`src/rtl/dmem_pkg.sv`:
```
// Shared definitions for the data memory, its arbiter and the instruction controller.
// Holds the owner encoding and the default data/address widths.
package dmem_pkg;

    localparam int DMEM_WIDTH   = 16;
    localparam int DMEM_ADDR_W  = 8;
    localparam int STARVE_CNT_W = 4;

    typedef enum logic [1:0] {
        NONE = 2'd0,
        CPU  = 2'd1,
        DBG  = 2'd2
    } owner_t;

    function automatic owner_t grant_owner(input logic cpu_gnt, input logic dbg_gnt);
        if (cpu_gnt) begin
            return CPU;
        end else if (dbg_gnt) begin
            return DBG;
        end
        return NONE;
    endfunction

endpackage

```
`src/rtl/dmem_arbiter_starve_counter.sv`:
```
// Saturating starvation counter for the debug port of dmem_arbiter.
// Clear has priority over increment; o_at_max flags the STARVE_MAX threshold.
module starve_counter
    import dmem_pkg::*;
#(
    parameter int STARVE_MAX = 4
) (
    input  logic clk,
    input  logic reset_n,
    input  logic i_clr,
    input  logic i_inc,
    output logic o_at_max
);

    localparam logic [STARVE_CNT_W-1:0] MAX_VAL = STARVE_CNT_W'(STARVE_MAX);

    logic [STARVE_CNT_W-1:0] r_cnt;

    always_ff @(posedge clk or negedge reset_n) begin
        if (!reset_n) begin
            r_cnt <= '0;
        end else if (i_clr) begin
            r_cnt <= '0;
        end else if (i_inc && (r_cnt != MAX_VAL)) begin
            r_cnt <= r_cnt + 1'b1;
        end
    end

    assign o_at_max = (r_cnt == MAX_VAL);

endmodule

```
`src/rtl/dmem_arbiter.sv`:
```
// Two-requester (CPU, debug) arbiter for the single-port synchronous data memory.
// Optional feature: define DMEM_ARB_LOCK_EN to add the dbg_lock bulk-load input.
module dmem_arbiter
    import dmem_pkg::*;
#(
    parameter int WIDTH      = DMEM_WIDTH,
    parameter int D_ADDR_W   = DMEM_ADDR_W,
    parameter int STARVE_MAX = 4
) (
    input  logic                clk,
    input  logic                reset_n,
    input  logic                cpu_req,
    input  logic                cpu_wr,
    input  logic [D_ADDR_W-1:0] cpu_addr,
    input  logic [WIDTH-1:0]    cpu_wdata,
    output logic                cpu_gnt,
    output logic                cpu_rvalid,
    output logic [WIDTH-1:0]    cpu_rdata,
    input  logic                dbg_req,
    input  logic                dbg_wr,
    input  logic [D_ADDR_W-1:0] dbg_addr,
    input  logic [WIDTH-1:0]    dbg_wdata,
    output logic                dbg_gnt,
    output logic                dbg_rvalid,
    output logic [WIDTH-1:0]    dbg_rdata,
`ifdef DMEM_ARB_LOCK_EN
    input  logic                dbg_lock,
`endif
    output logic [D_ADDR_W-1:0] mem_addr,
    output logic                mem_wr,
    output logic [WIDTH-1:0]    mem_wdata,
    input  logic [WIDTH-1:0]    mem_rdata,
    output logic [1:0]          owner
);

    // Handshake: a requester holds req/wr/addr/wdata stable until it samples
    // its gnt high at a rising edge; that edge completes the access. Reads
    // return one cycle later with *_rvalid high for exactly one cycle.

    logic                w_lock;
    logic                w_at_max;
    logic                w_dbg_wins;
    logic                w_cpu_gnt;
    logic                w_dbg_gnt;
    logic [D_ADDR_W-1:0] w_mem_addr;
    logic [WIDTH-1:0]    w_mem_wdata;
    logic                w_mem_wr;

    logic [D_ADDR_W-1:0] r_last_addr;
    owner_t              r_owner;
    owner_t              r_tag;

`ifdef DMEM_ARB_LOCK_EN
    assign w_lock = dbg_lock;
`else
    assign w_lock = 1'b0;
`endif

    // Debug takes the cycle when alone, when starved out, or while locked.
    assign w_dbg_wins = dbg_req && (w_lock || !cpu_req || w_at_max);
    assign w_dbg_gnt  = reset_n && w_dbg_wins;
    assign w_cpu_gnt  = reset_n && cpu_req && !w_dbg_wins && !w_lock;

    starve_counter #(
        .STARVE_MAX(STARVE_MAX)
    ) u_starve (
        .clk     (clk),
        .reset_n (reset_n),
        .i_clr   (w_dbg_gnt || !dbg_req || w_lock),
        .i_inc   (dbg_req && !w_dbg_gnt),
        .o_at_max(w_at_max)
    );

    always_comb begin
        w_mem_addr  = r_last_addr;
        w_mem_wdata = cpu_wdata;
        w_mem_wr    = 1'b0;
        if (w_cpu_gnt) begin
            w_mem_addr  = cpu_addr;
            w_mem_wdata = cpu_wdata;
            w_mem_wr    = cpu_wr;
        end else if (w_dbg_gnt) begin
            w_mem_addr  = dbg_addr;
            w_mem_wdata = dbg_wdata;
            w_mem_wr    = dbg_wr;
        end
    end

    // The tag remembers which port a read belongs to so the returning data
    // is flagged on the right rvalid; an async reset drops it outright.
    always_ff @(posedge clk or negedge reset_n) begin
        if (!reset_n) begin
            r_last_addr <= '0;
            r_owner     <= NONE;
            r_tag       <= NONE;
        end else begin
            r_last_addr <= w_mem_addr;
            r_owner     <= grant_owner(w_cpu_gnt, w_dbg_gnt);
            r_tag       <= grant_owner(w_cpu_gnt && !cpu_wr, w_dbg_gnt && !dbg_wr);
        end
    end

    assign cpu_gnt    = w_cpu_gnt;
    assign dbg_gnt    = w_dbg_gnt;
    assign mem_addr   = w_mem_addr;
    assign mem_wdata  = w_mem_wdata;
    assign mem_wr     = w_mem_wr;
    assign cpu_rvalid = (r_tag == CPU);
    assign dbg_rvalid = (r_tag == DBG);
    assign cpu_rdata  = mem_rdata;
    assign dbg_rdata  = mem_rdata;
    assign owner      = r_owner;

endmodule

```
`config.mk`:
```
export PLATFORM = ihp-sg13g2
export DESIGN_NAME = dmem_arbiter
export DESIGN_NICKNAME = d
export VERILOG_FILES = /design/src/rtl/dmem_pkg.sv /design/src/rtl/dmem_arbiter_starve_counter.sv /design/src/rtl/dmem_arbiter.sv
export SDC_FILE = /design/constraint.sdc
export NUM_CORES = 1
export LEC_CHECK = 0
export ABC_AREA = 1
export BUFFER_PORTS_ARGS = -buffer_cell sg13g2_buf_2
export CORE_MARGIN = 30
export CORE_UTILIZATION = 42
export CTS_CLUSTER_DIAMETER = 40
export DETAILED_ROUTE_END_ITERATION = 16
export GPL_ROUTABILITY_DRIVEN = 0
export GPL_TIMING_DRIVEN = 0
export HOLD_SLACK_MARGIN = 0.05
export PLACE_DENSITY = 0.95
export SLEW_MARGIN = 0
export SYNTH_ARGS = -nofsm -noshare
export SYNTH_HDL_FRONTEND = slang
export SYNTH_HIERARCHICAL = 1
export SYNTH_SLANG_ARGS = --single-unit
```
`constraint.sdc`:
```
create_clock -name clk -period 3 [get_ports clk]
set_input_delay 0.6 -clock clk [delete_from_list [all_inputs] [get_ports clk]]
set_output_delay 0.6 -clock clk [all_outputs]
set_load 0.05 [all_outputs]
```
# Word level (Yosys, flattened, before mapping)
# Index checks and enable logic that the tools add are counted.
[word_totals]
regBits = 16
inputBits = 70
output_inout_bits = 63
wordCells = 44
[classes]
add_sub_neg = 1
n_eq_ne = 4
n_mux = 18
reduce_logical = 17
[op_table]
columns = ["op", "count"]
rows = [
  ["two-way mux 16 bit", 2],
  ["two-way mux 8 bit", 2],
  ["two-way mux 2 bit", 6],
  ["logical AND 1 bit", 8],
  ["two-way mux 4 bit", 2],
  ["zero test 1 bit", 6],
  ["two-way mux 1 bit", 6],
  ["adder 4 x 1 -> 4 bit, second input constant", 1],
  ["== test 4 x 3 -> 1 bit, second input constant", 1],
  ["inequality test 4 x 3 -> 1 bit, second input constant", 1],
  ["== test 2 x 1 -> 1 bit, second input constant", 1],
  ["== test 2 bit, second input constant", 1],
  ["logical OR 1 bit", 2],
  ["nonzero test 2 bit", 1],
]

# Longest topological paths before layout
# Gate-level depths: netlist of the first run.
[logic_depth]
ltp_word = 9
ltp_mapped = 13
depth_no_buf = 11

# Hierarchy
# Netlist of the first run, hierarchy kept.
[modules_own_cells]
columns = ["module", "instances", "cells_each", "area_per_inst_um2", "seq_area_each_um2"]
rows = [
  ["dmem_arbiter", 1, 130, 1783.6, 587.9],
  ["starve_counter", 1, 21, 357.4, 196.0],
]

# Worst setup path before layout of the first run
# Ideal clock, no wire load.
[synth_path]
path_kind = "input -> output"
startpoint = "input port cpu_req"
endpoint = "output port mem_wr"
arrival_ps = 1369
required_time_ps = 2400
slack_ps = 1031
stages = 5
n_path_buf = 2
path_cell_list = "nand2_2 > nand3_1 > buf_8 > buf_16 > o21ai_1"
[synth_via]
elab_chain_cells = 6
elab_cells_between_ends = 9
classes_between = "mux: 2; reduce/logical: 7"
[synth_rtl]
columns = ["element", "line", "rtl"]
rows = [
  ["from (decl)", "dmem_arbiter.sv:12", "input logic cpu_req,"],
  ["zero test 1 bit", "dmem_arbiter.sv:60", "assign w_dbg_wins = dbg_req && (w_lock || !cpu_req || w_at_max);"],
  ["logical OR 1 bit", "dmem_arbiter.sv:60", ""],
  ["logical AND 1 bit", "dmem_arbiter.sv:60", ""],
  ["logical AND 1 bit / zero test 1 bit (equally long branches)", "dmem_arbiter.sv:61, dmem_arbiter.sv:62", ""],
  ["two-way mux 1 bit / logical AND 1 bit (equally long branches)", "dmem_arbiter.sv:82, dmem_arbiter.sv:62", ""],
  ["two-way mux 1 bit *", "dmem_arbiter.sv:78", "if (w_cpu_gnt) begin"],
  ["to (decl)", "dmem_arbiter.sv:30", "output logic mem_wr,"],
]
# Every way passes the cells marked *; elsewhere a longest branch is shown, timed or not.

# Final worst setup path of the first run
[layout_path]
startpoint = "input port reset_n"
endpoint = "output port mem_wdata[10]"
[layout_via]
elab_chain_cells = 3
elab_cells_between_ends = 5
classes_between = "mux: 2; reduce/logical: 3"
[layout_rtl]
columns = ["element", "line", "rtl"]
rows = [
  ["from (decl)", "dmem_arbiter.sv:11", "input logic reset_n,"],
  ["logical AND 1 bit, on equally long branches", "dmem_arbiter.sv:61, dmem_arbiter.sv:62", ""],
  ["two-way mux 16 bit / logical AND 1 bit (equally long branches)", "dmem_arbiter.sv:82, dmem_arbiter.sv:62", ""],
  ["two-way mux 16 bit *", "dmem_arbiter.sv:78", ""],
  ["to (decl)", "dmem_arbiter.sv:31", "output logic [WIDTH-1:0] mem_wdata,"],
]
# Marks and branches as above.

==> flow_metrics.tcl, run 1 <==
set metrics [dict create \
    route.detailed.drc 0 \
    htree_levels 2 \
    cts.reportedPaths.clkPinSlew_ns 0.03 \
    clockBufferDepth 2 \
    critPathMaxStageDelay_ns 0.18 \
    holdCritPathClass "reg2reg" \
    outcome "finished clean" \
    cts_buffers 5 \
    drv_fanout 0 \
    postCtsSetupBuffers 0 \
    placed_cell_area_sq_um 3266 \
    cp_top_family "buffers and inverters" \
    coreArea_sq_um 4834 \
    insertion_delay_ns 0.18 \
    rows 18 \
    critical_path.most_common_cell "buf_2" \
    firstDrtPassIters 4 \
    crit_buf_inv 10 \
    vdd_ir_drop_max_mv 1.671 \
    rsz0062_at_grt "false" \
    synth_seq_cells 16 \
    multi_input_area_sq_um 881.8 \
    register_area_sq_um 783.8 \
    slew_headroom_pct 87.36 \
    skew_ns 0.001885 \
    wl_metal3_mm 3.372 \
    via_per_inst 4.652 \
    gr-total-overflow 0 \
    hold_viol 0 \
    arrival_ns 2.28 \
    drive_above_1_share_pct 48.94 \
    path_cells "buf_2 > buf_2 > buf_4 > buf_8 > buf_1 > nand3_1 > buf_8 > buf_2 > buf_16 > buf_1 > mux2_1 > buf_2" \
    wl_metal2_mm 5.282 \
    finalWirelength_mm 8.673 \
    critPathRequiredTime_ns 2.40 \
    setup_viol 0 \
    critical_path_class "in2out" \
    slowest_stage "mux2_1" \
    cts_tree "done" \
    ctsRootBufferMaster "buf_4" \
    synth_top_area_share_pct 36.61 \
    power_density_nw_per_um2 200.4 \
    synth_area_sq_um 2141 \
    p_leak_nw 118.9 \
    ant_nets 0 \
    netlist.top_cell.by_area "dfrbpq_1" \
    p_total_w 0.0006716 \
    portBuffers 116 \
    netlist_instances 151 \
    dr.first_iter.drc_count 88 \
    fin_setup_tns_ns 0 \
    drv_cap 0 \
    diodes 0 \
    fin_crit_ns 2.875 \
    grt_pass1_vias 1395 \
    synth_cell_types 21 \
    synth_area_leaders "dfrbpq_1 (37%), mux2_1 (14%), buf_1 (11%)" \
    syn-num-nets 221 \
    stdcell_area_sq_um 3351 \
    r2r_slack_ns 0.90 \
    synthToLayoutAreaGrowth_pct 56.53 \
    grt_pass1_wl_mm 11.62 \
    track_usage_pct 6.510 \
    worstMarginPinSlew_ns 0.3170 \
    crit_fanout 8 \
    finalCritPeriodShare_pct 95.84 \
    vias 1312 \
    holdBufCountCts 0 \
    end_kind "primary output" \
    seq_area_frac_synth_pct 36.61 \
    antenna_found_initial 0 \
    cts_sinks 16 \
    nets 354 \
    start_util_pct 44.29 \
    wl_metal4_um 17 \
    max_freq_mhz 347.8 \
    grt_max_degree 9 \
    die_area_sq_um 17260 \
    yosys_warnings 4 \
    hpwl_mm 7.782 \
    drv_slew 0 \
    fillers 252 \
    pin_count 133 \
    dieWidth_um 131.4 \
    syn_area_per_cell_sq_um 14.18 \
    dieHeight_um 131.4 \
    tap_cells 0 \
    cp-start-kind "input port" \
    avgRoutedWirePerCell_um 30.76 \
]
-- synth_stat cells --
master,instances
a21oi_1,3
buf_1,32
buf_16,2
buf_2,2
buf_8,2
dfrbpq_1,16
inv_1,14
inv_4,1
mux2_1,16
nand2_1,20
nand2_2,3
nand2b_1,8
nand2b_2,1
nand3_1,10
nand4_1,8
nor2_1,3
nor2b_1,3
nor2b_2,2
nor3_1,1
nor4_1,1
o21ai_1,3
-- path summary, 6_finish.rpt --
path	from	endpoint	depth (start not counted)
setup / recovery	reset_n	mem_wdata[10]	12
min in group asynchronous	reset_n	r_last_addr[2]$_DFF_PN0_	1
setup reg to reg	u_starve/r_cnt[2]$_DFFE_PN0P_	u_starve/r_cnt[3]$_DFFE_PN0P_	16
hold / removal	u_starve/r_cnt[1]$_DFFE_PN0P_	u_starve/r_cnt[1]$_DFFE_PN0P_	2
hold reg to reg	u_starve/r_cnt[1]$_DFFE_PN0P_	u_starve/r_cnt[1]$_DFFE_PN0P_	2
max in group asynchronous	reset_n	owner[0]$_DFF_PN0_	3
-- layout make-up --
cell class | count | area share, %
repair buffers | 126 | 33.95
multi-input cells | 82 | 26.31
flip-flops and latches | 16 | 23.39
plain buffers | 38 | 11.59
inverters | 15 | 2.599
clock buffers | 5 | 2.166
-- cells by family after synthesis --
kind of cell	Yosys count	share of synthesized area [%]
compound gates	6	2.542
mux	16	13.56
simple gates	60	25.08
flops	16	36.61
buf+inv	53	22.20
-- worst reg2reg max path, delay by kind of cell (launching register included) --
kind	cells	stage delay (ns)
flip-flops	1	0.23
buffers and inverters	8	0.89
AND/OR/NAND/NOR	8	0.87
-- repair_timing --
item / in CTS / in global routing
endpoints found under the setup margin: 15 / 7
resized for setup: 4 / 1
gates cloned: 0 / 0
pin swaps: 0 / 0
-- flip-flops by register name, summed over array words and instances (netlist names) --
signal,count
owner,2
r_last_addr,8
r_tag,2
u_starve/r_cnt,4
-- power breakdown --
part / switching, W / internal, W / total [W]
clock network: 0.0000471 / 0.0000610 / 0.000108
logic: 0.000158 / 0.0000875 / 0.000245
registers: 0.00000405 / 0.000314 / 0.000318
total: 0.000209 / 0.000463 / 0.000672
-- per-layer routing --
metal   GRT usage [%]  vias to the layer above  share of wire [%]
Metal1              -                      729                  -
Metal5              0                        -                  0
Metal2          17.62                      575                 61
Metal3          9.362                        8                 39
Metal4              0                        0               0.20
-- cells in the final DEF (no fill, tap or decap) --
master,n
a21oi_1,3
inv_4,1
nand2_1,20
nor2b_2,2
buf_1,38
o21ai_1,3
nand2b_2,1
nor2b_1,3
dfrbpq_1,16
nand2_2,3
inv_1,14
buf_16,2
buf_4,6
buf_2,121
nor4_1,1
mux2_1,16
nor3_1,1
nand3_1,10
nor2_1,3
nand4_1,8
nand2b_1,8
buf_8,2
-- metrics by stage --
step | util [%] | std cells | hold slack, ns | setup WS (ns)
after floorplan | - | 151 | 0.2846 | 1.031
after global placement | 66.07 | 267 | 0.2978 | 0.8098
after detailed placement | 67.57 | 277 | 0.3051 | -0.2112
after CTS | 69.29 | 282 | 0.3149 | 0.08928
after global routing | 69.33 | 282 | 0.3348 | 0.001737
final | 69.33 | 282 | 0.3176 | 0.1248
(Power assumes the default switching activity.)
==> run 2: changes to the inputs <==
--- a/config.mk
+++ b/config.mk
@@ -8,7 +8,7 @@
 export ABC_AREA = 1
 export BUFFER_PORTS_ARGS = -buffer_cell sg13g2_buf_2
 export CORE_MARGIN = 30
-export CORE_UTILIZATION = 42
+export CORE_UTILIZATION = 41
 export CTS_CLUSTER_DIAMETER = 40
 export DETAILED_ROUTE_END_ITERATION = 16
 export GPL_ROUTABILITY_DRIVEN = 0
@@ -18,5 +18,4 @@
 export SLEW_MARGIN = 0
 export SYNTH_ARGS = -nofsm -noshare
 export SYNTH_HDL_FRONTEND = slang
-export SYNTH_HIERARCHICAL = 1
 export SYNTH_SLANG_ARGS = --single-unit
==> flow_metrics.tcl, run 2 <==
set metrics [dict create \
    outcome "finished clean" \
    synth_seq_cells 16 \
    holdWs_ns 0.3675 \
    antenna_found_initial 0 \
    netlist.top_cell.by_area "dfrbpq_1" \
    cts.reportedPaths.clkPinSlew_ns 0.03 \
    switchingPower_w 0.0002079 \
    seq_area_frac_synth_pct 37.40 \
    syn-num-nets 218 \
    rsz0062_at_grt "false" \
    reg2reg_depth 13 \
    route.detailed.drc 0 \
    r2r_slack_ns 1.48 \
    diodes 0 \
    grt_pass1_vias 1373 \
    hold_viol 0 \
    fillers 227 \
    nets 351 \
    pin_count 133 \
    synth_common_cells "buf_1 (34), nand2_1 (21), dfrbpq_1 (16), mux2_1 (16), inv_1 (15)" \
    dieHeight_um 131.5 \
    fin_crit_ns 2.866 \
    reg_top3 "r_last_addr: 8 flops, u_starve.r_cnt: 4 flops" \
    yosys_warnings 1 \
    synth_area_leaders "dfrbpq_1 (37%), mux2_1 (14%), buf_1 (12%)" \
    pwr-share-comb_pct 36.4 \
    holdCritPathClass "reg2reg" \
    setup_viol 0 \
    ant_nets 0 \
    swShare_pct 30.97 \
    htree_levels 2 \
    setup_ws_ns 0.1343 \
    dieWidth_um 131.5 \
    syn_area_per_cell_sq_um 14.16 \
    timing.rr.start "u_starve.r_cnt[2]$_DFFE_PN0P_" \
    portBuffers 116 \
    via_per_inst 4.566 \
    p_leak_nw 127.0 \
    cp-start-kind "input port" \
    drv_cap 0 \
    track_usage_pct 6.504 \
    skew_ns 0.002608 \
    hpwl_mm 7.734 \
    largest_register "r_last_addr" \
    netlist_instances 148 \
    finalWirelength_mm 8.436 \
    min_path_cells 3 \
    rr_endpoint "r_last_addr[6]$_DFF_PN0_" \
    clockBufferDepth 2 \
    ctsRootBufferMaster "buf_4" \
    rows 18 \
    wl_metal2_mm 4.196 \
    max_freq_mhz 349.0 \
    worst_hold_path.endpoint "u_starve.r_cnt[3]$_DFFE_PN0P_" \
    vdd_ir_drop_max_mv 1.612 \
    synth_top_area_share_pct 37.40 \
    power_density_nw_per_um2 203.1 \
    dr.first_iter.drc_count 61 \
    end_kind "primary output" \
    critical_path_class "in2out" \
    critPathRequiredTime_ns 2.40 \
    largest_reg_flops 8 \
    final_cell_mix "buf_2 (120), buf_1 (40), nand2_1 (21)" \
    insertion_delay_ns 0.18 \
    clkPwrFrac_pct 16.0 \
    start_util_pct 43.36 \
    min_from "u_starve.r_cnt[3]$_DFFE_PN0P_" \
    vias 1274 \
    crit_fanout 8 \
    yosysMostFrequentCell "buf_1" \
    cts_buffers 5 \
    wl_metal3_mm 4.202 \
    die_area_sq_um 17290 \
    slew_headroom_pct 91.55 \
    fin_setup_tns_ns 0 \
    drive_above_1_share_pct 48.39 \
    avgRoutedWirePerCell_um 30.24 \
    sequentialPowerShare_pct 47.6 \
    worstMarginPinSlew_ns 0.2119 \
    p_int_w 0.0004633 \
    grt_max_degree 9 \
    cts_tree "done" \
    synth_area_sq_um 2096 \
    drv_fanout 0 \
    grt_pass1_wl_mm 11.48 \
    synthToLayoutAreaGrowth_pct 57.75 \
    drv_slew 0 \
    finalCritPeriodShare_pct 95.52 \
    fin_util_pct 68.39 \
    ys.flop_type "dfrbpq_1" \
    place_ws_ns -0.1941 \
    cts_sinks 16 \
    coreArea_sq_um 4834 \
    wl_metal4_um 37 \
    tap_cells 0 \
    synth_cell_types 21 \
    stdcell_count 279 \
    gr-total-overflow 0 \
    final_common_cell "buf_2" \
    firstDrtPassIters 4 \
    arrival_ns 2.27 \
    placed_cells 274 \
]
-- run 2: how the worst max path moves through the flow --
stage / from / slack (ns) / endpoint / cells after the start
after floorplan: reset_n / 0.96 / mem_wr / 6
after global placement: reset_n / 0.73 / mem_addr[4] / 8
after detailed placement: reset_n / -0.19 / mem_addr[6] / 14
after CTS: reset_n / 0.07 / mem_addr[6] / 14
after global routing: reset_n / 0.05 / mem_wdata[10] / 12
final: reset_n / 0.13 / mem_wdata[10] / 12
-- run 2: cells by family (layout without fill, tap and decap cells) --
| kind of cell | count (synthesis) | in the layout | synth area share, % |
|---|---|---|---|
| AO/OA/AOI/OAI | 2 | 2 | 0.8658 |
| buffers and inverters | 54 | 185 | 22.08 |
| AND/OR/NAND/NOR | 59 | 59 | 25.11 |
| multiplexers | 16 | 16 | 13.85 |
| XOR/XNOR | 1 | 1 | 0.6926 |
| flip-flops | 16 | 16 | 37.40 |
-- run 2: layout make-up --
| type | count | area (sq um) | area share (%) |
|---|---|---|---|
| plain buffers | 38 | 370.1 | 11.20 |
| inverters | 16 | 92.53 | 2.799 |
| repair buffers | 126 | 1138 | 34.41 |
| multi-input cells | 78 | 849.1 | 25.69 |
| flip-flops and latches | 16 | 783.8 | 23.71 |
| clock buffers | 5 | 72.58 | 2.195 |
-- run 2: power by group through the flow --
stage               registers, W  clock network (W)  logic (W)
CTS                     0.000319           0.000110   0.000246
global route            0.000321           0.000120   0.000258
detailed placement      0.000322                  0   0.000245
floorplan               0.000323                  0   0.000157
global placement        0.000321                  0   0.000237
finish                  0.000320           0.000108   0.000244
-- run 2: metal layers --
layer   part of all wire [%]  global-route usage (%)  up-vias
Metal3                    50                   11.82       16
Metal4                  0.44                       0        0
Metal1                     -                       -      718
Metal2                    50                   14.43      540
Metal5                     0                       0        -
-- run 2: critical path: stages --
cell and delay [ns]:
buf_2 0.07, buf_2 0.15, buf_4 0.16, buf_2 0.10
buf_1 0.16, nand3_1 0.16, buf_8 0.11, buf_2 0.15
buf_16 0.11, buf_1 0.17, mux2_1 0.18, buf_2 0.15
-- run 2: timing repair --
item,CTS,global route
hold endpoints to repair,0,0
resized for setup,3,2
setup buffers,0,0
hold buffers,0,0
setup endpoints to repair,15,1
-- run 2: per-stage QoR --
step	power [W]	area [sq um]
CTS	0.0006749	3299
detailed placement	0.0005670	3221
finish	0.0006713	3306
global placement	0.0005585	3148
floorplan	0.0004797	2096
global route	0.0006983	3306
